This design was run with a modified .lib file in place of the original IHP SG13G2 PDK's. Gate delays, capacitances and power were changed (see the excerpt below), so these are not the results of the original IHP SG13G2. The PDK's .lef, .gds and wire RC files are unchanged.

--- config.mk ---
export PLATFORM = ihp-sg13g2
export DESIGN_NAME = dts_search_engine
export DESIGN_NICKNAME = d
export VERILOG_FILES = /design/src/rtl/dts_search_engine.sv
export SDC_FILE = /design/constraint.sdc
export NUM_CORES = 1
export LEC_CHECK = 0
export BUFFER_PORTS_ARGS = -buffer_cell sg13g2_buf_2
export CAP_MARGIN = 20
export CORE_MARGIN = 22
export CORE_UTILIZATION = 56
export CTS_CLUSTER_DIAMETER = 120
export DETAILED_ROUTE_END_ITERATION = 8
export GPL_TIMING_DRIVEN = 0
export HOLD_SLACK_MARGIN = 0.03
export LIB_FILES = /design/modified/sg13g2_stdcell_typ_1p20V_25C.lib
export PLACE_DENSITY = 0.9
export SYNTH_ARGS = -nofsm -noshare
export SYNTH_HDL_FRONTEND = slang
export SYNTH_SLANG_ARGS = --single-unit
--- constraint.sdc ---
create_clock -name clk -period 3 [get_ports clk]
set_clock_uncertainty 0.1 [all_clocks]
set_input_delay 0 -clock clk [delete_from_list [all_inputs] [get_ports clk]]
set_output_delay 0 -clock clk [all_outputs]
set_load 0.1 [all_outputs]
--- src/rtl/dts_search_engine.sv ---
// Exhaustive backtracking enumerator for (N,K) difference triangle sets with marks <= M.
// One candidate per TRY cycle; each solution is held in FOUND until the consumer acks it.
module dts_search_engine #(
    parameter int N  = 3,
    parameter int K  = 3,
    parameter int M  = 19,
    parameter int CW = 16
) (
    input  logic               clk,
    input  logic               reset,
    input  logic               start,
    input  logic               sol_ack,
    output logic [N*(M+1)-1:0] res,
    output logic               sol_valid,
    output logic               busy,
    output logic               done,
    output logic [CW-1:0]      sol_count
);

    localparam int KM  = K - 1;
    localparam int D   = N * KM;
    localparam int W   = $clog2(M + 2);
    localparam int DW  = (D > 1) ? $clog2(D) : 1;
    localparam int SD  = 1 << DW;
    localparam int BMW = 1 << W;
    localparam int RW  = N * (M + 1);

    typedef enum logic [1:0] {S_IDLE, S_TRY, S_FOUND, S_DONE} state_e;

    state_e          state_q, state_d;
    logic [DW-1:0]   d_q, d_d;
    logic [W-1:0]    c_q, c_d;
    logic [W-1:0]    stack_q [SD];
    logic [W-1:0]    stack_d [SD];
    logic [BMW-1:0]  used_q, used_d;
    logic [RW-1:0]   res_q, res_d;
    logic [CW-1:0]   cnt_q, cnt_d;

    int              cur_d, cur_b, cur_p;
    int              pop_d, pop_b, pop_p;
    logic            fits;
    logic            do_push, do_pop;
    logic [W-1:0]    diff_t;
    logic [W-1:0]    pop_mark;
    logic [W-1:0]    first_mark;

    always_ff @(posedge clk or posedge reset) begin
        if (reset) begin
            state_q <= S_IDLE;
            d_q     <= '0;
            c_q     <= '0;
            used_q  <= '0;
            res_q   <= '0;
            cnt_q   <= '0;
            for (int i = 0; i < SD; i++) stack_q[i] <= '0;
        end else begin
            state_q <= state_d;
            d_q     <= d_d;
            c_q     <= c_d;
            used_q  <= used_d;
            res_q   <= res_d;
            cnt_q   <= cnt_d;
            for (int i = 0; i < SD; i++) stack_q[i] <= stack_d[i];
        end
    end

    always_comb begin
        state_d = state_q;
        d_d     = d_q;
        c_d     = c_q;
        used_d  = used_q;
        res_d   = res_q;
        cnt_d   = cnt_q;
        for (int i = 0; i < SD; i++) stack_d[i] = stack_q[i];
        do_push = 1'b0;
        do_pop  = 1'b0;
        diff_t  = '0;

        cur_d = int'(d_q);
        cur_b = cur_d / KM;
        cur_p = cur_d % KM;

        // Candidate fits if its distance to 0 and to every earlier mark of its ruler is unused.
        fits = (c_q <= W'(M)) && !used_q[c_q];
        for (int i = 0; i < KM; i++) begin
            if (i < cur_p) begin
                diff_t = c_q - stack_q[DW'(cur_b * KM + i)];
                if (used_q[diff_t]) fits = 1'b0;
            end
        end

        // FOUND pops the full-depth top entry; TRY pops the entry below the current depth.
        pop_d    = (state_q == S_FOUND) ? cur_d : cur_d - 1;
        pop_b    = pop_d / KM;
        pop_p    = pop_d % KM;
        pop_mark = stack_q[DW'(pop_d)];

        first_mark = (cur_p == 0) ? c_q : stack_q[DW'(cur_b * KM)];

        case (state_q)
            S_IDLE, S_DONE: begin
                if (start) begin
                    state_d = S_TRY;
                    d_d     = '0;
                    c_d     = W'(1);
                    used_d  = '0;
                    res_d   = '0;
                    cnt_d   = '0;
                    for (int i = 0; i < SD; i++) stack_d[i] = '0;
                end
            end
            S_TRY: begin
                if (c_q > W'(M)) begin
                    if (d_q == '0) begin
                        state_d = S_DONE;
                    end else begin
                        do_pop = 1'b1;
                        d_d    = d_q - DW'(1);
                    end
                end else if (fits) begin
                    do_push = 1'b1;
                    if (cur_d == D - 1) begin
                        state_d = S_FOUND;
                    end else begin
                        d_d = d_q + DW'(1);
                        // A new ruler starts above the previous ruler's first mark (symmetry breaking).
                        c_d = (cur_p == KM - 1) ? first_mark + W'(1) : c_q + W'(1);
                    end
                end else begin
                    c_d = c_q + W'(1);
                end
            end
            S_FOUND: begin
                if (sol_ack) begin
                    do_pop  = 1'b1;
                    state_d = S_TRY;
                end
            end
            default: state_d = S_IDLE;
        endcase

        if (do_pop) begin
            c_d              = pop_mark + W'(1);
            used_d[pop_mark] = 1'b0;
            for (int i = 0; i < KM; i++) begin
                if (i < pop_p) begin
                    diff_t         = pop_mark - stack_q[DW'(pop_b * KM + i)];
                    used_d[diff_t] = 1'b0;
                end
            end
        end

        if (do_push) begin
            stack_d[d_q] = c_q;
            used_d[c_q]  = 1'b1;
            for (int i = 0; i < KM; i++) begin
                if (i < cur_p) begin
                    diff_t         = c_q - stack_q[DW'(cur_b * KM + i)];
                    used_d[diff_t] = 1'b1;
                end
            end
            if (cur_d == D - 1) begin
                res_d = '0;
                for (int b = 0; b < N; b++) begin
                    res_d[b * (M + 1)] = 1'b1;
                    for (int j = 1; j <= M; j++) begin
                        for (int i = 0; i < KM; i++) begin
                            if (stack_d[b * KM + i] == W'(j)) res_d[b * (M + 1) + j] = 1'b1;
                        end
                    end
                end
                cnt_d = (&cnt_q) ? cnt_q : cnt_q + CW'(1);
            end
        end
    end

    always_comb begin
        busy      = (state_q == S_TRY) || (state_q == S_FOUND);
        done      = (state_q == S_DONE);
        sol_valid = (state_q == S_FOUND);
        res       = res_q;
        sol_count = cnt_q;
    end

endmodule

--- ihp-sg13g2_excerpts/config.mk ---
# Some lines of ihp-sg13g2/config.mk
# A value set with ?= is a default, which the design's own settings replace.
export DONT_USE_CELLS += \
sg13g2_lgcp_1 \
sg13g2_sighold \
sg13g2_slgcp_1 \
sg13g2_dfrbp_2
export MIN_ROUTING_LAYER    ?= Metal2
export MAX_ROUTING_LAYER    ?= Metal5
--- ihp-sg13g2_excerpts/tech.lef ---
# Some lines of ihp-sg13g2/lef/sg13g2_tech.lef
LAYER Metal2
  TYPE ROUTING ;
  DIRECTION VERTICAL ;
  PITCH 0.48 ;
  WIDTH 0.20 ;
END Metal2
LAYER Metal3
  TYPE ROUTING ;
  DIRECTION HORIZONTAL ;
  PITCH 0.42 ;
  WIDTH 0.20 ;
END Metal3
LAYER Metal4
  TYPE ROUTING ;
  DIRECTION VERTICAL ;
  PITCH 0.48 ;
  WIDTH 0.20 ;
END Metal4
LAYER Metal5
  TYPE ROUTING ;
  DIRECTION HORIZONTAL ;
  PITCH 0.42 ;
  WIDTH 0.20 ;
END Metal5
# Some lines of ihp-sg13g2/lef/sg13g2_stdcell.lef
SITE CoreSite
  CLASS CORE ;
  SIZE 0.48 BY 3.78 ;
END CoreSite
--- ihp-sg13g2_excerpts/setRC.tcl ---
# Some lines of ihp-sg13g2/setRC.tcl
# Resistance in kohm and capacitance in pF, per um of wire. Final timing uses extracted values instead.
set_layer_rc -layer Metal2 -resistance 2.53519E-03 -capacitance 1.69121E-04
set_layer_rc -layer Metal3 -resistance 1.54329E-03 -capacitance 1.82832E-04
set_layer_rc -layer Metal4 -resistance 6.31424E-04 -capacitance 1.66454E-04
set_layer_rc -layer Metal5 -resistance 6.84051E-04 -capacitance 8.57431E-05
set_wire_rc -signal -resistance 2.07259E-03 -capacitance 1.73072E-04
set_wire_rc -clock -resistance 2.48603E-03 -capacitance 1.44812E-04
--- ihp-sg13g2_excerpts/modified/cells.lib ---
/* modified .lib: these are not the original PDK's values */
/* Excerpt of the modified library that the flow read. It holds, for a selection of cell families,
   the type with the most total area after synthesis (run 1). It also covers part of the worst setup
   path after layout (run 1). Delay tables are given for some arcs of that path, cut to the rows and
   columns near its slews and loads. Where several tables fit an arc's edges, the slowest sets its
   delay; tables that set no delay on this path are left out. Further tables are examples, with
   their first few index points only. Everything else is left out. */
/* /design/modified/sg13g2_stdcell_typ_1p20V_25C.lib (modified) */
library (sg13g2_stdcell_typ_1p20V_25C) {
  delay_model : table_lookup;
  capacitive_load_unit (1,pf);
  leakage_power_unit : "1pW";
  time_unit : "1ns";
  voltage_unit : "1V";
  input_threshold_pct_fall : 50;
  input_threshold_pct_rise : 50;
  nom_voltage : 1.2;
  output_threshold_pct_fall : 50;
  output_threshold_pct_rise : 50;
  slew_lower_threshold_pct_fall : 20;
  slew_lower_threshold_pct_rise : 20;
  slew_upper_threshold_pct_fall : 80;
  slew_upper_threshold_pct_rise : 80;
  power_lut_template (POWER_7x7ds1) {
    variable_1 : input_transition_time;
    variable_2 : total_output_net_capacitance;
  }
  lu_table_template (TIMING_DELAY_7x7ds1) {
    variable_1 : input_net_transition;
    variable_2 : total_output_net_capacitance;
  }
  power_lut_template (passive_POWER_7x1ds1) {
    variable_1 : input_transition_time;
  }
  cell (sg13g2_a22oi_1) {
    area : 10.8486;
    cell_leakage_power : 148.586;
    pin (Y) {
      direction : "output";
      function : "!((A1*A2)+(B1*B2))";
      timing () {
        related_pin : "B1";
        timing_sense : negative_unate;
        timing_type : combinational;
        when : "(A1 * !A2)";
        cell_fall (TIMING_DELAY_7x7ds1) {
          index_1 ("0.0186, 0.0966");
          index_2 ("0.001, 0.0234, 0.039");
          values ( \
            "0.0455758, 0.153727, 0.227873", \
            "0.0754857, 0.196939, 0.271949" \
          );
        }
      }
    }
    pin (A1) {
      direction : "input";
      capacitance : 0.00248289;
      rise_capacitance : 0.00246446;
      fall_capacitance : 0.00250132;
    }
    pin (A2) {
      direction : "input";
      capacitance : 0.00247655;
      rise_capacitance : 0.00251765;
      fall_capacitance : 0.00243546;
    }
    pin (B1) {
      direction : "input";
      capacitance : 0.0024303;
      rise_capacitance : 0.00254004;
      fall_capacitance : 0.00232056;
    }
    pin (B2) {
      direction : "input";
      capacitance : 0.00241231;
      rise_capacitance : 0.00246303;
      fall_capacitance : 0.0023616;
    }
  }
  cell (sg13g2_and2_1) {
    area : 9.072;
    cell_leakage_power : 185.774;
    pin (X) {
      direction : "output";
      function : "(A*B)";
      timing () {
        related_pin : "A";
        timing_sense : positive_unate;
        timing_type : combinational;
        cell_rise (TIMING_DELAY_7x7ds1) {
          index_1 ("0.0186, 0.0966");
          index_2 ("0.001, 0.0234, 0.039");
          values ( \
            "0.109391, 0.222885, 0.294995", \
            "0.162504, 0.277604, 0.349589" \
          );
        }
      }
    }
    pin (A) {
      direction : "input";
      capacitance : 0.00175437;
      rise_capacitance : 0.00175562;
      fall_capacitance : 0.00175311;
    }
    pin (B) {
      direction : "input";
      capacitance : 0.00174992;
      rise_capacitance : 0.00178675;
      fall_capacitance : 0.00171309;
    }
  }
  cell (sg13g2_buf_1) {
    area : 7.2576;
    cell_leakage_power : 89.3568;
    pin (X) {
      direction : "output";
      function : "A";
    }
    pin (A) {
      direction : "input";
      capacitance : 0.00169754;
      rise_capacitance : 0.00171955;
      fall_capacitance : 0.00167554;
    }
  }
  cell (sg13g2_buf_2) {
    area : 9.072;
    pin (X) {
      direction : "output";
      function : "A";
      timing () {
        related_pin : "A";
        timing_sense : positive_unate;
        timing_type : combinational;
        cell_rise (TIMING_DELAY_7x7ds1) {
          index_1 ("0.0186, 0.0966, 0.174, 0.3294, 0.6408");
          index_2 ("0.001, 0.0468");
          values ( \
            "0.058311, 0.13125", \
            "0.0972487, 0.171312", \
            "0.122442, 0.198046", \
            "0.158904, 0.238906", \
            "0.208974, 0.299259" \
          );
        }
      }
    }
    pin (A) {
      direction : "input";
      capacitance : 0.00196444;
      rise_capacitance : 0.00199725;
      fall_capacitance : 0.00193164;
    }
  }
  cell (sg13g2_dfrbpq_1) {
    area : 48.9888;
    cell_leakage_power : 433.939;
    pin (Q) {
      direction : "output";
      function : "IQ";
      timing () {
        related_pin : "CLK";
        timing_sense : non_unate;
        timing_type : rising_edge;
        cell_rise (TIMING_DELAY_7x7ds1) {
          index_1 ("0.0186, 0.0966, 0.174");
          index_2 ("0.039, 0.0648, 0.108");
          values ( \
            "0.259575, 0.330007, 0.447158", \
            "0.297071, 0.367153, 0.484382", \
            "0.322098, 0.392169, 0.509361" \
          );
        }
      }
    }
    pin (CLK) {
      direction : "input";
      capacitance : 0.00232653;
      rise_capacitance : 0.00249425;
      fall_capacitance : 0.00213085;
      internal_power () {
        rise_power (passive_POWER_7x1ds1) {
          index_1 ("0.0186, 0.0966, 0.174");
          values ( \
            "0.00806416, 0.00778216, 0.00780144" \
          );
        }
      }
    }
    pin (D) {
      direction : "input";
      capacitance : 0.00119248;
      rise_capacitance : 0.00118401;
      fall_capacitance : 0.00120096;
    }
    pin (RESET_B) {
      direction : "input";
      capacitance : 0.00427279;
      rise_capacitance : 0.00428114;
      fall_capacitance : 0.00426584;
    }
    ff (IQ,IQN) {
      clear : "RESET_B'";
      clocked_on : "CLK";
      next_state : "D";
    }
  }
  cell (sg13g2_inv_1) {
    area : 5.4432;
    cell_leakage_power : 55.4428;
    pin (Y) {
      direction : "output";
      function : "!(A)";
      timing () {
        related_pin : "A";
        timing_sense : negative_unate;
        timing_type : combinational;
        cell_rise (TIMING_DELAY_7x7ds1) {
          index_1 ("0.0186, 0.0966");
          index_2 ("0.001, 0.0234, 0.039");
          values ( \
            "0.0263228, 0.108668, 0.164015", \
            "0.0509868, 0.163045, 0.220598" \
          );
        }
      }
    }
    pin (A) {
      direction : "input";
      capacitance : 0.00278143;
      rise_capacitance : 0.00283162;
      fall_capacitance : 0.00273124;
    }
  }
  cell (sg13g2_mux2_1) {
    area : 18.144;
    cell_leakage_power : 307.924;
    pin (X) {
      direction : "output";
      function : "(!S*A0)+(S*A1)";
      internal_power () {
        related_pin : "S";
        rise_power (POWER_7x7ds1) {
          index_1 ("0.0186, 0.0966, 0.174");
          index_2 ("0.001, 0.0234, 0.039");
          values ( \
            "0.00717065, 0.00747132, 0.00749305", \
            "0.00709849, 0.00738392, 0.00743005", \
            "0.00707384, 0.00730334, 0.007352" \
          );
        }
      }
    }
    pin (A0) {
      direction : "input";
      capacitance : 0.00275274;
      rise_capacitance : 0.00279478;
      fall_capacitance : 0.0027107;
    }
    pin (A1) {
      direction : "input";
      capacitance : 0.00285576;
      rise_capacitance : 0.00289763;
      fall_capacitance : 0.0028139;
    }
    pin (S) {
      direction : "input";
      capacitance : 0.00499981;
      rise_capacitance : 0.00504562;
      fall_capacitance : 0.00495399;
    }
  }
  cell (sg13g2_mux4_1) {
    area : 38.1024;
    pin (X) {
      direction : "output";
      function : "(A0*(!S0*!S1))+(A1*(S0*!S1))+(A2*(!S0*S1))+(A3*(S0*S1))";
      timing () {
        related_pin : "A1";
        timing_sense : positive_unate;
        timing_type : combinational;
        cell_rise (TIMING_DELAY_7x7ds1) {
          index_1 ("0.0966, 0.174, 0.3294");
          index_2 ("0.001, 0.0234, 0.039");
          values ( \
            "0.247798, 0.364801, 0.430829", \
            "0.288817, 0.407152, 0.473343", \
            "0.353692, 0.475918, 0.542211" \
          );
        }
      }
    }
    pin (A0) {
      direction : "input";
      capacitance : 0.00275458;
      rise_capacitance : 0.00279762;
      fall_capacitance : 0.00271153;
    }
    pin (A1) {
      direction : "input";
      capacitance : 0.00273214;
      rise_capacitance : 0.00277254;
      fall_capacitance : 0.00269175;
    }
    pin (A2) {
      direction : "input";
      capacitance : 0.00275324;
      rise_capacitance : 0.00279457;
      fall_capacitance : 0.00271191;
    }
    pin (A3) {
      direction : "input";
      capacitance : 0.00281438;
      rise_capacitance : 0.00285456;
      fall_capacitance : 0.0027742;
    }
    pin (S0) {
      direction : "input";
      capacitance : 0.00816629;
      rise_capacitance : 0.00973235;
      fall_capacitance : 0.00660023;
    }
    pin (S1) {
      direction : "input";
      capacitance : 0.00496787;
      rise_capacitance : 0.00502257;
      fall_capacitance : 0.00491317;
    }
  }
  cell (sg13g2_nand2_1) {
    area : 7.2576;
    cell_leakage_power : 77.1833;
    pin (Y) {
      direction : "output";
      function : "!(A*B)";
    }
    pin (A) {
      direction : "input";
      capacitance : 0.00204901;
      rise_capacitance : 0.00207862;
      fall_capacitance : 0.0020194;
    }
    pin (B) {
      direction : "input";
      capacitance : 0.00211447;
      rise_capacitance : 0.00219818;
      fall_capacitance : 0.00203074;
    }
  }
  cell (sg13g2_nand2_2) {
    area : 10.8864;
    pin (Y) {
      direction : "output";
      function : "!(A*B)";
      timing () {
        related_pin : "A";
        timing_sense : negative_unate;
        timing_type : combinational;
        cell_fall (TIMING_DELAY_7x7ds1) {
          index_1 ("0.0186, 0.0966, 0.174");
          index_2 ("0.001, 0.0468");
          values ( \
            "0.0255383, 0.118208", \
            "0.0447711, 0.156294", \
            "0.0556226, 0.189376" \
          );
        }
      }
    }
    pin (A) {
      direction : "input";
      capacitance : 0.00397005;
      rise_capacitance : 0.0040358;
      fall_capacitance : 0.00390431;
    }
    pin (B) {
      direction : "input";
      capacitance : 0.00405632;
      rise_capacitance : 0.00422614;
      fall_capacitance : 0.0038865;
    }
  }
  cell (sg13g2_nor2_1) {
    area : 7.2576;
    cell_leakage_power : 85.4112;
    pin (Y) {
      direction : "output";
      function : "!(A+B)";
      timing () {
        related_pin : "A";
        timing_sense : negative_unate;
        timing_type : combinational;
        cell_rise (TIMING_DELAY_7x7ds1) {
          index_1 ("0.0186, 0.0966");
          index_2 ("0.001, 0.0234, 0.039");
          values ( \
            "0.0528544, 0.217875, 0.330997", \
            "0.0826694, 0.25709, 0.370592" \
          );
        }
      }
    }
    pin (A) {
      direction : "input";
      capacitance : 0.00282783;
      rise_capacitance : 0.00280133;
      fall_capacitance : 0.00285434;
    }
    pin (B) {
      direction : "input";
      capacitance : 0.00271473;
      rise_capacitance : 0.00278328;
      fall_capacitance : 0.00264617;
    }
  }
  cell (sg13g2_o21ai_1) {
    area : 9.072;
    cell_leakage_power : 110.177;
    pin (Y) {
      direction : "output";
      function : "!((A1+A2)*B1)";
      timing () {
        related_pin : "A1";
        timing_sense : negative_unate;
        timing_type : combinational;
        cell_rise (TIMING_DELAY_7x7ds1) {
          index_1 ("0.0186, 0.0966, 0.174");
          index_2 ("0.001, 0.0234, 0.039");
          values ( \
            "0.0701836, 0.234808, 0.347533", \
            "0.100116, 0.268834, 0.381856", \
            "0.119578, 0.297953, 0.411389" \
          );
        }
      }
      internal_power () {
        related_pin : "B1";
        rise_power (POWER_7x7ds1) {
          index_1 ("0.0186, 0.0966");
          index_2 ("0.001, 0.0234");
          values ( \
            "0.00167436, 0.0021821", \
            "0.00152273, 0.00194875" \
          );
        }
      }
    }
    pin (A1) {
      direction : "input";
      capacitance : 0.00242752;
      rise_capacitance : 0.00249421;
      fall_capacitance : 0.00236082;
    }
    pin (A2) {
      direction : "input";
      capacitance : 0.00240523;
      rise_capacitance : 0.00253983;
      fall_capacitance : 0.00227064;
    }
    pin (B1) {
      direction : "input";
      capacitance : 0.00231093;
      rise_capacitance : 0.00237573;
      fall_capacitance : 0.00224614;
    }
  }
  cell (sg13g2_or3_1) {
    area : 12.7008;
    cell_leakage_power : 165.815;
    pin (X) {
      direction : "output";
      function : "(A+B+C)";
    }
    pin (A) {
      direction : "input";
      capacitance : 0.00179002;
      rise_capacitance : 0.00179732;
      fall_capacitance : 0.00178273;
    }
    pin (B) {
      direction : "input";
      capacitance : 0.00174406;
      rise_capacitance : 0.00176942;
      fall_capacitance : 0.00171871;
    }
    pin (C) {
      direction : "input";
      capacitance : 0.00165813;
      rise_capacitance : 0.00172458;
      fall_capacitance : 0.00159168;
    }
  }
  cell (sg13g2_or4_1) {
    area : 14.5152;
    pin (X) {
      direction : "output";
      function : "(A+B+C+D)";
      timing () {
        related_pin : "C";
        timing_sense : positive_unate;
        timing_type : combinational;
        cell_fall (TIMING_DELAY_7x7ds1) {
          index_1 ("0.0966, 0.174");
          index_2 ("0.001, 0.0234");
          values ( \
            "0.247506, 0.360094", \
            "0.275068, 0.388758" \
          );
        }
      }
    }
    pin (A) {
      direction : "input";
      capacitance : 0.00178562;
      rise_capacitance : 0.0017947;
      fall_capacitance : 0.00177653;
    }
    pin (B) {
      direction : "input";
      capacitance : 0.00172303;
      rise_capacitance : 0.00174725;
      fall_capacitance : 0.00169882;
    }
    pin (C) {
      direction : "input";
      capacitance : 0.00170043;
      rise_capacitance : 0.00173561;
      fall_capacitance : 0.00166526;
    }
    pin (D) {
      direction : "input";
      capacitance : 0.00164378;
      rise_capacitance : 0.00171573;
      fall_capacitance : 0.00157183;
    }
  }
  cell (sg13g2_xnor2_1) {
    area : 14.5152;
    cell_leakage_power : 249.302;
    pin (Y) {
      direction : "output";
      function : "!(A^B)";
      timing () {
        related_pin : "B";
        timing_sense : non_unate;
        timing_type : combinational;
        cell_rise (TIMING_DELAY_7x7ds1) {
          index_1 ("0.0186, 0.0966, 0.174");
          index_2 ("0.001, 0.0234, 0.039");
          values ( \
            "0.0433688, 0.165793, 0.248614", \
            "0.069404, 0.198925, 0.282013", \
            "0.0857321, 0.230457, 0.314437" \
          );
        }
      }
    }
    pin (A) {
      direction : "input";
      capacitance : 0.00449743;
      rise_capacitance : 0.00452398;
      fall_capacitance : 0.00447088;
    }
    pin (B) {
      direction : "input";
      capacitance : 0.00407065;
      rise_capacitance : 0.00408769;
      fall_capacitance : 0.00405361;
    }
  }
}
The following results are with the modified .lib, not the original.
# After elaboration in Yosys (flattened, before gate mapping)
# Cells that the tools add are included.
[classes] addsub=14 n_reduce_logical=20 magnitude_cmp=25 n_mul=0 n_bitwise=16 div=0 shift=0 n_mux=205 n_eq_ne=129
[ops] cell="$mux W32" n=11
[ops] cell="$eq A5 B4 Y1 const B" n=48
[ops] cell="$mux W60" n=4
[ops] cell="$mux W1" n=133
[ops] cell="$eq A5 B3 Y1 const B" n=24
[ops] cell="$eq A5 B5 Y1 const B" n=24
[ops] cell="$mux W40" n=3
[ops] cell="$and A32 B32 Y32" n=3
[ops] cell="$not A32 Y32" n=3
[ops] cell="$or A32 B32 Y32" n=3
[ops] cell="$mux W5" n=18
[ops] cell="$mux W16" n=5
[ops] cell="$bmux W5 S3" n=5
[ops] cell="$eq A5 B2 Y1 const B" n=12
[ops] cell="$bwmux W40" n=1
[ops] cell="$lt A5 B6 Y1 const B" n=6
[ops] cell="$logic_not A32 Y1" n=1
[ops] cell="$demux W1 S5" n=6
[ops] cell="$eq A5 B1 Y1 const B" n=6
[ops] cell="$ge A5 B1 Y1 const B" n=6
[ops] cell="$ne A3 B3 Y1 const B" n=8
[ops] cell="$ge A3 B4 Y1 const B" n=5
[ops] cell="$sub A5 B5 Y5" n=4
[ops] cell="$add A16 B1 Y16 const B" n=1
[ops] cell="40 further kinds" n=69
[word_totals] in_bits=4 ff_bits=158 n_memories=0 latchBits=0 mem_bits_rw=0 out_inout_bits=79 mem_bits_ro=0

# Logic depth before layout (Yosys ltp)
# Gate-level depths: netlist (run 1).
[depth] ltp_word=27 depth_mapped=18 mapped_depth_nobuf=11

# Worst setup path after synthesis (run 1)
# OpenSTA, ideal clock, no wires.
[synth_path] kind="reg-to-reg" startpoint="register cnt_q[2], in the netlist sol_count[2]" endpoint="register cnt_q[11], in the netlist sol_count[11]" arrival_ns=2.562 synth_period_minus_slack_ns=2.787 stages_incl_launch_ff=14 required_time_ns=2.775 setup_slack_ns=0.213 path_cell_list="dfrbpq_1 -> nand4_1 -> buf_1 -> nor4_2 -> and2_1 -> and2_1 -> and3_2 -> and3_2 -> and2_1 -> buf_1 -> nand4_1 -> buf_2 -> nand4_1 -> mux2_1"
[synth_via] elab_chain_cells=4 word_cells_on_any_way=6
[synth_rtl] element="from (decl)" line_no="37" rtl="logic [CW-1:0] cnt_q, cnt_d;"
[synth_rtl] element="from (signal assigned)" line_no="62" rtl="cnt_q <= cnt_d;"
[synth_rtl] element="$add A16 B1 Y16" line_no="172" rtl="cnt_d = (&cnt_q) ? cnt_q : cnt_q + CW'(1);"
[synth_rtl] element="$mux W16" line_no="172"
[synth_rtl] element="$mux W16" line_no="162" rtl="if (cur_d == D - 1) begin"
[synth_rtl] element="$mux W16" line_no="153" rtl="if (do_push) begin"
# Several ways; a longest one is shown, not always the timed one. The select of a mux whose other input is x is not followed.
# A chain may end at the register's enable or synchronous reset.

# Cells and area after synthesis (run 1), for the excerpt's cell types
[synth_cell_usage] cell_type="dfrbpq_1" n=158 total_area_um2=7740.2
[synth_cell_usage] cell_type="o21ai_1" n=170 total_area_um2=1542.2
[synth_cell_usage] cell_type="mux2_1" n=84 total_area_um2=1524.1
[synth_cell_usage] cell_type="a22oi_1" n=110 total_area_um2=1193.3
[synth_cell_usage] cell_type="nand2_1" n=162 total_area_um2=1175.7
[synth_cell_usage] cell_type="buf_1" n=128 total_area_um2=929.0
[synth_cell_usage] cell_type="nor2_1" n=126 total_area_um2=914.5
[synth_cell_usage] cell_type="mux4_1" n=14 total_area_um2=533.4
[synth_cell_usage] cell_type="and2_1" n=45 total_area_um2=408.2
[synth_cell_usage] cell_type="buf_2" n=38 total_area_um2=344.7
[synth_cell_usage] cell_type="inv_1" n=57 total_area_um2=310.3
[synth_cell_usage] cell_type="xnor2_1" n=18 total_area_um2=261.3
[synth_cell_usage] cell_type="or3_1" n=6 total_area_um2=76.2
[synth_cell_usage] cell_type="or4_1" n=4 total_area_um2=58.1
[synth_cell_usage] cell_type="nand2_2" n=1 total_area_um2=10.9
[synth_cell_usage] cell_type="other types (24)" n=469 total_area_um2=4893.4
[synth_cell_usage] cell_type="all cells" n=1590 total_area_um2=21915.6

# Slew, load and delay along the final worst setup path (run 1)
# Extracted parasitics: loads include the wires, and delays are computed at the effective capacitance, not at the whole load.
[layout_path_start] kind="reg-to-reg" launch_clock_arrival_ns=0.3915
[layout_path_arcs] cell_type="dfrbpq_1" arc="CLK to Q" edge_in_out="rise to rise" wire_delay_in_ns=0.0000 in_slew_ns=0.0294 load_cap_pF=0.0452 cell_delay_ns=0.2758 out_arrival_ns=0.6672
[layout_path_arcs] cell_type="mux4_1" arc="A1 to X" edge_in_out="rise to rise" wire_delay_in_ns=0.0113 in_slew_ns=0.1862 load_cap_pF=0.0274 cell_delay_ns=0.4275 out_arrival_ns=1.1060
[layout_path_arcs] cell_type="buf_2" arc="A to X" edge_in_out="rise to rise" wire_delay_in_ns=0.0038 in_slew_ns=0.1854 load_cap_pF=0.0136 cell_delay_ns=0.1452 out_arrival_ns=1.2550
[layout_path_arcs] cell_type="xnor2_1" arc="B to Y" edge_in_out="rise to rise" wire_delay_in_ns=0.0024 in_slew_ns=0.0464 load_cap_pF=0.0265 cell_delay_ns=0.1915 out_arrival_ns=1.4490
[layout_path_arcs] cell_type="buf_8" arc="A to X" edge_in_out="rise to rise" wire_delay_in_ns=0.0047 in_slew_ns=0.2340 load_cap_pF=0.0381 cell_delay_ns=0.1526 out_arrival_ns=1.6063
[layout_path_arcs] cell_type="buf_16" arc="A to X" edge_in_out="rise to rise" wire_delay_in_ns=0.0022 in_slew_ns=0.0424 load_cap_pF=0.0176 cell_delay_ns=0.0734 out_arrival_ns=1.6819
[layout_path_arcs] cell_type="buf_16" arc="A to X" edge_in_out="rise to rise" wire_delay_in_ns=0.0013 in_slew_ns=0.0203 load_cap_pF=0.0569 cell_delay_ns=0.0695 out_arrival_ns=1.7527
[layout_path_arcs] cell_type="mux2_2" arc="S to X" edge_in_out="rise to fall" wire_delay_in_ns=0.0027 in_slew_ns=0.0285 load_cap_pF=0.0299 cell_delay_ns=0.3120 out_arrival_ns=2.0673
[layout_path_arcs] cell_type="a22oi_1" arc="B2 to Y" edge_in_out="fall to rise" wire_delay_in_ns=0.0035 in_slew_ns=0.1171 load_cap_pF=0.0128 cell_delay_ns=0.1820 out_arrival_ns=2.2528
[layout_path_arcs] cell_type="a21o_1" arc="A2 to X" edge_in_out="rise to rise" wire_delay_in_ns=0.0013 in_slew_ns=0.1673 load_cap_pF=0.0080 cell_delay_ns=0.1885 out_arrival_ns=2.4427
[layout_path_arcs] cell_type="a22oi_1" arc="B1 to Y" edge_in_out="rise to fall" wire_delay_in_ns=0.0005 in_slew_ns=0.0558 load_cap_pF=0.0066 cell_delay_ns=0.0881 out_arrival_ns=2.5313
[layout_path_arcs] cell_type="or4_1" arc="C to X" edge_in_out="fall to fall" wire_delay_in_ns=0.0006 in_slew_ns=0.0995 load_cap_pF=0.0179 cell_delay_ns=0.3323 out_arrival_ns=2.8641
[layout_path_arcs] cell_type="buf_8" arc="A to X" edge_in_out="fall to fall" wire_delay_in_ns=0.0018 in_slew_ns=0.1195 load_cap_pF=0.0411 cell_delay_ns=0.1251 out_arrival_ns=2.9910
[layout_path_arcs] cell_type="a21oi_2" arc="A2 to Y" edge_in_out="fall to rise" wire_delay_in_ns=0.0039 in_slew_ns=0.0354 load_cap_pF=0.0312 cell_delay_ns=0.1683 out_arrival_ns=3.1632
[layout_path_arcs] cell_type="buf_8" arc="A to X" edge_in_out="rise to rise" wire_delay_in_ns=0.0030 in_slew_ns=0.2126 load_cap_pF=0.0205 cell_delay_ns=0.1404 out_arrival_ns=3.3065
[layout_path_arcs] cell_type="buf_2" arc="A to X" edge_in_out="rise to rise" wire_delay_in_ns=0.0006 in_slew_ns=0.0340 load_cap_pF=0.0114 cell_delay_ns=0.0821 out_arrival_ns=3.3892
[layout_path_arcs] cell_type="buf_8" arc="A to X" edge_in_out="rise to rise" wire_delay_in_ns=0.0012 in_slew_ns=0.0360 load_cap_pF=0.0128 cell_delay_ns=0.0715 out_arrival_ns=3.4620
[layout_path_arcs] cell_type="buf_8" arc="A to X" edge_in_out="rise to rise" wire_delay_in_ns=0.0013 in_slew_ns=0.0215 load_cap_pF=0.0152 cell_delay_ns=0.0650 out_arrival_ns=3.5282
[layout_path_arcs] cell_type="buf_8" arc="A to X" edge_in_out="rise to rise" wire_delay_in_ns=0.0020 in_slew_ns=0.0220 load_cap_pF=0.0222 cell_delay_ns=0.0679 out_arrival_ns=3.5981
[layout_path_arcs] cell_type="buf_8" arc="A to X" edge_in_out="rise to rise" wire_delay_in_ns=0.0026 in_slew_ns=0.0253 load_cap_pF=0.0299 cell_delay_ns=0.0723 out_arrival_ns=3.6729
[layout_path_arcs] cell_type="nand2_2" arc="A to Y" edge_in_out="rise to fall" wire_delay_in_ns=0.0034 in_slew_ns=0.0292 load_cap_pF=0.0168 cell_delay_ns=0.0603 out_arrival_ns=3.7366
[layout_path_arcs] cell_type="mux2_1" arc="S to X" edge_in_out="fall to rise" wire_delay_in_ns=0.0015 in_slew_ns=0.0706 load_cap_pF=0.0080 cell_delay_ns=0.2342 out_arrival_ns=3.9723
[layout_path_end] arrival_ns=3.9730 required_time_ns=3.1423 setup_slack_ns=-0.8306

The following results are with the modified .lib, not the original.
==> summary.txt, run 1 <==
Timing
  – Period utilisation layout: 127.7%
  – # setup viols final: about 150
  – Final Slew Violations: 0
  – Max-fanout violation count: 1
  – Fin worst setup slack: -830.7 ps
  – Fin crit period: between 3000 and 4000 ps
  – Rel. slew slack: between 60% and 70%
  – Final hold vios: 0
  – Worst slew pin tran: between 800 and 900 ps
  – Max Freq: around 260 MHz
  – Min Hold Slack: approximately 170 ps
  – Unrepaired setup endpoints after global routing: yes

Die
  – Die height: 241.8 um
  – Die width: between 200 and 250 um
  – Initial Utilization: 56.39%
  – Tap Cells: 0
  – Core Box Area: between 30000 and 40000 um^2
  – I/O pins: 83
  – Row cnt: 52
  – Die ar.: ~60000 um^2

Pwr
  – Power per Cell Area: 646.7 nW/um^2
  – Sw power: 8.164 mW
  – Leakage Power: 847.7 nW
  – Sequential power share: between 10% and 20%
  – Clock group share of total power: 13.3%
  – Internal: between 10 and 15 mW
  – Logic pwr share: 70.5%
  – Peak VDD IR: between 10 and 15 mV
  – Net Sw Frac: ~44%

Yosys
  – Yosys cell types: 39
  – Mapped Cells: 1590
  – Top_reg_cell synth: dfrbpq_1
  – Syn_nets: 1594
  – Synth top area share: 35.32%
  – Post-Syn Area: 21920 um^2
  – #FFs+latches synth: between 150 and 200
  – Part of the Yosys area used for sequential elements: a little over a third
  – Area leader, netlist: dfrbpq_1
  – Synth warn: 1
  – Largest cells by area after synthesis: dfrbpq_1 (35%), o21ai_1 (7.0%), mux2_1 (7.0%)
  – Syn_area_per_cell: 13.79 um^2

Setup path
  – CP Launch Type: flip-flop
  – Crit. End Element: flip-flop
  – Setup CP Type: flip-flop to flip-flop
  – CP required: roughly 3100 ps
  – Crit path DAT: a little under 4000 ps
  – CP max FO: 8

Finish
  – # nets final: 1959
  – Area Overhead vs Synth: 30.88%
  – Area occupied by registers: around 7700 um^2
  – Fillers: 1330
  – Area of the multi-input gates: 12620 um^2
  – Design Area, Final: between 20000 and 30000 um^2
  – Antenna diodes: 0
  – Share of cells above drive strength 1: 19.85%
  – Cell Count, Final, Fillers Out: between 1500 and 2000

Job
  – Max cap viols: 0

Detailed routing
  – Residual DRC: between 40 and 50
  – Drt via density: ~9.4
  – Metal3 WL: approximately 34 mm
  – DRT iter0 DRCs: between 3000 and 4000
  – Drt wl/cell: ~50 um
  – ANT nets after route: 0
  – First-pass DRT Iterations: 9
  – WL final: a little under 100 mm
  – Via count: about 18000
  – Metal4 wire length: roughly 26 mm
  – WL Metal2: between 30 and 40 mm

Clock network
  – CTS Buffer Depth: 3
  – Worst-path clk slew: about 30 ps
  – Root Buffer Master: buf_8
  – CTS buffer count: 49
  – CTS tree: done
  – CTS Sinks: 158
  – H-tree depth: 5
  – Clk Latency, worst-skew pair: around 400 ps

Global route
  – Largest net degree at the start of global routing: 17
  – Initial antenna violation count: 0
  – First-pass GRT wire length: between 100 and 150 mm
  – Gr ovfl total: 0
  – All-Layer GR Usage: a little under a fifth
  – Vias in the first global route: approximately 15000

Placed design
  – DP Cell Count: ~1800
  – Placed Area: between 20000 and 25000 um^2
  – Hpwl dp: 51.82 mm
  – GPL Wtd Cong: 0.6041
  – IO Port Bufs: 82
  – Pre-CTS WS: -1593 ps

Status
  – Failing checks: DRC, fanout limit, setup timing
  – Outcome: complete, but fails checks

Worst hold path
  – HP Class: flip-flop to flip-flop
## flip-flops by register name, indices dropped and copies added (netlist names)
signal,cells
sol_count,16
d_q,3
used_q,32
state_q,2
res,60
stack_q,40
c_q,5
## metrics by stage
| stage | utilization (%) | TNS, ps | total power, mW |
|---|---|---|---|
| global route | 73.80 | -87380 | 18.59 |
| detailed placement | 60.74 | -173290 | 10.28 |
| CTS | 69.80 | -3595 | 14.83 |
| global placement | 58.31 | -16890 | 10.05 |
| finish | 73.80 | -102200 | 18.55 |
| floorplan | - | 0 | 8.085 |
## kinds of logic (layout without fill, tap and decap cells)
group	count (synthesis)	count (layout)	synth area share, %
compound gates	422	422	19.46
xor+xnor	23	23	1.523
buf+inv	237	602	8.469
flops	158	158	35.32
mux	99	99	9.479
simple gates	651	651	25.75
## routing by layer
| metal | share of wire [%] | global-route usage (%) | vias to the layer above |
|---|---|---|---|
| Metal2 | 33 | 40.65 | 7950 |
| Metal3 | 35 | 25.69 | 3046 |
| Metal4 | 26 | 7.762 | 904 |
| Metal5 | 5.9 | 0.9122 | - |
| Metal1 | - | - | 6479 |
## worst max-delay path, stage by stage, from the launching register on
cell      delay, ps
dfrbpq_1        280
mux4_1          430
buf_2           150
xnor2_1         190
buf_8           150
buf_16           70
buf_16           70
mux2_2          310
a22oi_1         180
a21o_1          190
a22oi_1          90
or4_1           330
buf_8           130
a21oi_2         170
buf_8           140
buf_2            80
buf_8            70
buf_8            60
buf_8            70
buf_8            70
nand2_2          60
mux2_1          230
## worst paths after layout
check	startpoint	slack, ps	cells after the start	end
setup / recovery	stack_q[16]	-830	21	stack_q[28]
hold reg to reg	res[38]	170	2	res[38]
setup reg to reg	stack_q[16]	-830	21	stack_q[28]
max in group asynchronous	reset	1650	7	res[9]
hold / removal	res[38]	170	2	res[38]
min in group asynchronous	reset	400	4	stack_q[24]
## cell type report
type | count | area share [%]
Buffer | 172 | 7.330
Timing Repair Buffer | 320 | 15.26
Inverter | 59 | 1.157
Clock inverter | 2 | 0.03795
Multi-Input combinational cell | 1195 | 43.99
Clock buffer | 49 | 5.243
Sequential cell | 158 | 26.99
## cell usage after synthesis (all sizes together) (8+ instances only)
library cell,n
buf,178
o21ai,170
nand2,163
dfrbpq,158
nand3,126
nor2,126
a22oi,110
a21oi,89
mux2,85
inv,59
and2,45
nor3,40
nand2b,35
a21o,32
nor2b,31
nand4,25
a221oi,21
and3,19
xnor2,18
mux4,14
nor4,11
or2,8
## placed cells by master (no fill, tap or decap), types with 8 or more instances in the layout
cell	synthesis	layout
buf_1	128	229
o21ai_1	170	170
dfrbpq_1	158	157
buf_2	38	152
nand2_1	162	144
nand3_1	126	126
nor2_1	126	120
a22oi_1	110	110
mux2_1	84	82
buf_8	2	74
a21oi_1	87	73
buf_16	2	63
inv_1	57	57
and2_1	45	44
nand2b_1	35	34
a21o_1	32	31
nor3_1	38	28
nand4_1	25	25
a221oi_1	21	21
nor2b_1	31	21
buf_4	8	20
nand2_2	1	19
xnor2_1	18	18
and3_1	16	16
a21oi_2	2	16
mux4_1	14	14
nor3_2	2	12
nor2b_2	0	10
nor4_1	10	9
or2_1	8	8
## timing repair
item | CTS | global route
hold endpoints to repair | 5 | 0
setup endpoints to repair | 158 | 158
pin swaps | 80 | 39
gates resized for setup | 207 | 153
setup buffers | 58 | 50
hold buffers | 3 | 0
## power by group through the flow
stage	Sequential (mW)	Clock, mW	Combinational, mW
floorplan	3.27	0	4.82
global placement	2.91	0	7.14
detailed placement	2.90	0	7.38
CTS	2.89	2.34	9.60
global route	3.01	2.52	13.1
finish	3.01	2.47	13.1
No activity file was read; power rests on OpenSTA's default activity.
==> run 2, diff against run 1 <==
Settings changed: ABC_AREA set to 1, SKIP_LAST_GASP set to 1.
The following results are with the modified .lib, not the original.
==> run 2 against run 1 <==
Against the previous run: the run ends with fanout limit unresolved; largest power group is now the clock network; first-iteration DRC count down 61%; sequential share of layout area grew 3.3 points; non-clock buffer count is 164 lower; synthesized area rose by 0.65%; critical endpoint is now used_q[19]; critical path depth grew 7; sequential cell count did not move; synthesized cell count grew 17%; maximum frequency is 33% higher; global-route usage shrank 4.8 points; power decreased by 76%.
==> summary.txt, run 2 <==
Status
  – Outcome: complete, but fails checks
  – Failing checks: fanout limit

Setup path
  – CP most frequent cell: nand2_2
  – Slowest stage delay, CP: 210 ps (-220 ps)
  – Crit path DAT: 3020 ps (-950 ps)
  – CP max FO: 8 (unchanged)
  – Reg2Reg Depth: 28 (+33%)
  – R2R Path Start: d_q[2]
  – R2R Setup Slk: 110 ps (+940 ps)
  – Worst r2r dst: used_q[19]
  – Crit. End Element: flip-flop
  – Setup CP Type: flip-flop to flip-flop
  – CP required: 3130 ps (about the same)
  – Slowest cell on crit path: dfrbpq_1
  – CP Launch Type: flip-flop

Clock network
  – CTS Sinks: 158 (unchanged)
  – Root Buffer Master: buf_8
  – CTS buffer count: 49 (unchanged)
  – H-tree depth: 5 (unchanged)
  – Worst-path clk slew: 30 ps (about the same)
  – Clk Latency, worst-skew pair: 350 ps (-50 ps)
  – CTS Buffer Depth: 3 (unchanged)
  – CTS tree: done

Detailed routing
  – DRT iter0 DRCs: 1322 (-61%)
  – WL final: 60.02 mm (-38%)
  – Drt via density: 6.651 (-29%)
  – First-pass DRT Iterations: 5 (-4)
  – WL Metal2: 25.80 mm (-20%)
  – Metal4 wire length: 8.777 mm (-66%)
  – Drt wl/cell: 28.14 um (-44%)
  – ANT nets after route: 0 (unchanged)
  – Residual DRC: 0 (-100%)
  – Metal3 WL: 24.98 mm (-26%)
  – Via count: 14190 (-23%)

Timing
  – Min Hold Slack: 157.3 ps (-13.30 ps)
  – Final hold vios: 0 (unchanged)
  – Period utilisation layout: 96.35% (-31 points)
  – Final Slew Violations: 0 (unchanged)
  – Fin crit period: 2890 ps (-940.3 ps)
  – Max-fanout violation count: 1 (unchanged)
  – Worst slew pin tran: 367.0 ps (-457.9 ps)
  – Rel. slew slack: 85.36% (+18 points)
  – # setup viols final: 0 (-100%)
  – Max Freq: 346.0 MHz (+33%)
  – Fin worst setup slack: 109.6 ps (+940.3 ps)

Finish
  – Max reg flops: 60 (unchanged)
  – Final core utilization: 65.53% (-8.3 points)
  – Design Area, Final: 25530 um^2 (-11%)
  – Commonest non-fill, non-tap cells in the layout: nand2_1 (603), o21ai_1 (274), inv_1 (223)
  – Antenna diodes: 0 (unchanged)
  – # nets final: 2137 (+9.1%)
  – Share of cells above drive strength 1: 14.53% (-5.3 points)
  – Area Overhead vs Synth: 15.73%
  – Most common cell after layout, fill and taps aside: nand2_1

Yosys
  – Post-Syn Area: 22060 um^2 (+0.65%)
  – Yosys cell types: 30 (-23%)
  – Top post-synthesis cells by count: nand2_1 (605), o21ai_1 (274), inv_1 (227)
  – Mapped Cells: 1864 (+17%)
  – Area leader, netlist: dfrbpq_1
  – Largest cells by area after synthesis: dfrbpq_1 (35%), nand2_1 (20%), o21ai_1 (11%)
  – Top-count cell post-synth: nand2_1
  – Top_reg_cell synth: dfrbpq_1
  – Synth top area share: 35.08% (-0.24 points)
  – Syn_area_per_cell: 11.84 um^2 (-14%)
  – Synth warn: 1 (unchanged)
  – #FFs+latches synth: 158 (unchanged)
  – Part of the Yosys area used for sequential elements: 35.08% (-0.24 points)
  – Syn_nets: 1868 (+17%)

Pwr
  – Clock group share of total power: 53.7% (+40 points)
  – Sw power: 675.5 uW (-92%)
  – Net Sw Frac: 15.35% (-29 points)
  – Internal: 3.725 mW (-64%)
  – Design Power: 4.401 mW (-76%)
  – Leakage Power: 896.0 nW (+5.7%)
  – Logic pwr share: 0.9% (-70 points)
  – Peak VDD IR: 10.98 mV (-21%)
  – Sequential power share: 45.4% (+29 points)
  – Power per Cell Area: 172.4 nW/um^2 (-73%)

Die
  – Die height: 242.5 um (+0.27%)
  – Die ar.: 58800 um^2 (+0.53%)
  – Row cnt: 52 (unchanged)
  – Die width: 242.5 um (+0.27%)
  – Initial Utilization: 56.62% (+0.23 points)
  – I/O pins: 83 (unchanged)
  – Core Box Area: 38970 um^2 (+0.24%)
  – Tap Cells: 0 (unchanged)

Global route
  – Initial antenna violation count: 0 (unchanged)
  – All-Layer GR Usage: 13.37% (-4.8 points)
  – Gr ovfl total: 0 (unchanged)
  – Vias in the first global route: 13000 (-14%)
  – First-pass GRT wire length: 91.49 mm (-23%)
  – Largest net degree at the start of global routing: 17 (unchanged)

Placed design
  – GPL Wtd Cong: 0.5472 (-9.4%)
  – IO Port Bufs: 82 (unchanged)
  – Placed Area: 23670 um^2 (+0.27%)
  – Pre-CTS WS: -582.5 ps (+1010 ps)
  – Hpwl dp: 46.68 mm (-9.9%)

Worst hold path
  – HP Class: input pin to async pin

Job
  – Max cap viols: 0 (unchanged)
run 2: changes by cell type in the layout (fill, tap and decap cells not counted), moves of 27 or more:
cell | before | now
buf_2 | 152 | 125
a21oi_1 | 73 | 14
nand2_1 | 144 | 603
and2_1 | 44 | 2
o21ai_1 | 170 | 274
nand3_1 | 126 | 175
buf_1 | 229 | 152
mux2_1 | 82 | 0
nor2_1 | 120 | 61
a22oi_1 | 110 | 0
buf_16 | 63 | 21
inv_1 | 57 | 223
run 2: routing by layer:
metal	vias to the layer above	share of wire (%)	GRT usage, %
Metal1	6581	-	-
Metal2	6390	43	32.58
Metal3	1147	42	19.58
Metal4	68	15	2.992
Metal5	-	0.77	0.1239
run 2: layout make-up:
class	instances	area [um^2]
plain buffers	110	1430
multi-input cells	1351	11500
inverters	245	1455
fillers	1894	13430
repair buffers	218	1898
clock buffers	49	1504
clock inverters	2	10.89
flip-flops and latches	158	7740
run 2: timing repair:
action | 4_1_cts | 5_1_grt
pin swaps | 1 | 7
endpoints found under the hold margin | 11 | 0
setup buffers | 1 | 13
resized for setup | 23 | 34
hold buffers | 3 | 0
endpoints found under the setup margin | 142 | 130
run 2: power by group through the flow:
| stage | clock network [mW] | logic, mW | registers [mW] |
|---|---|---|---|
| global placement | 0 | 0.0250 | 2.02 |
| finish | 2.37 | 0.0392 | 2.00 |
| detailed placement | 0 | 0.0374 | 2.01 |
| global route | 2.45 | 0.0429 | 2.00 |
| CTS | 2.35 | 0.0393 | 2.00 |
| floorplan | 0 | 0.0170 | 2.02 |
run 2: worst max path at each step:
| stage | from | to |
|---|---|---|
| after global routing | d_q[2] | res[17] |
| after floorplan | sol_count[2] | sol_count[4] |
| final | d_q[2] | used_q[19] |
| after global placement | c_q[1] | res[5] |
| after detailed placement | c_q[1] | used_q[17] |
| after CTS | c_q[1] | res[46] |
run 2: cells by family after synthesis:
logic type                after synthesis  synth area share [%]
DFF                                   158                 35.08
AOI/OAI and AO/OA                     298                 12.44
and+or+nand+nor                      1030                 38.08
xor gates and xnor gates               23                 1.513
buffers and inverters                 355                 12.88
run 2: through the flow:
step	instances	TNS, ps
2_1_floorplan	1864	0
3_3_place_gp	1946	0
3_5_place_dp	2065	-37240
4_1_cts	2120	0
5_1_grt	2133	-780.6
6_report	2133	0
run 2: worst max-delay path: cells and delay by family (launching register included):
family	cells	cell delay [ps]
flip-flops	1	210
AO/OA/AOI/OAI	2	250
XOR/XNOR	1	100
AND/OR/NAND/NOR	12	900
buffers and inverters	13	1190
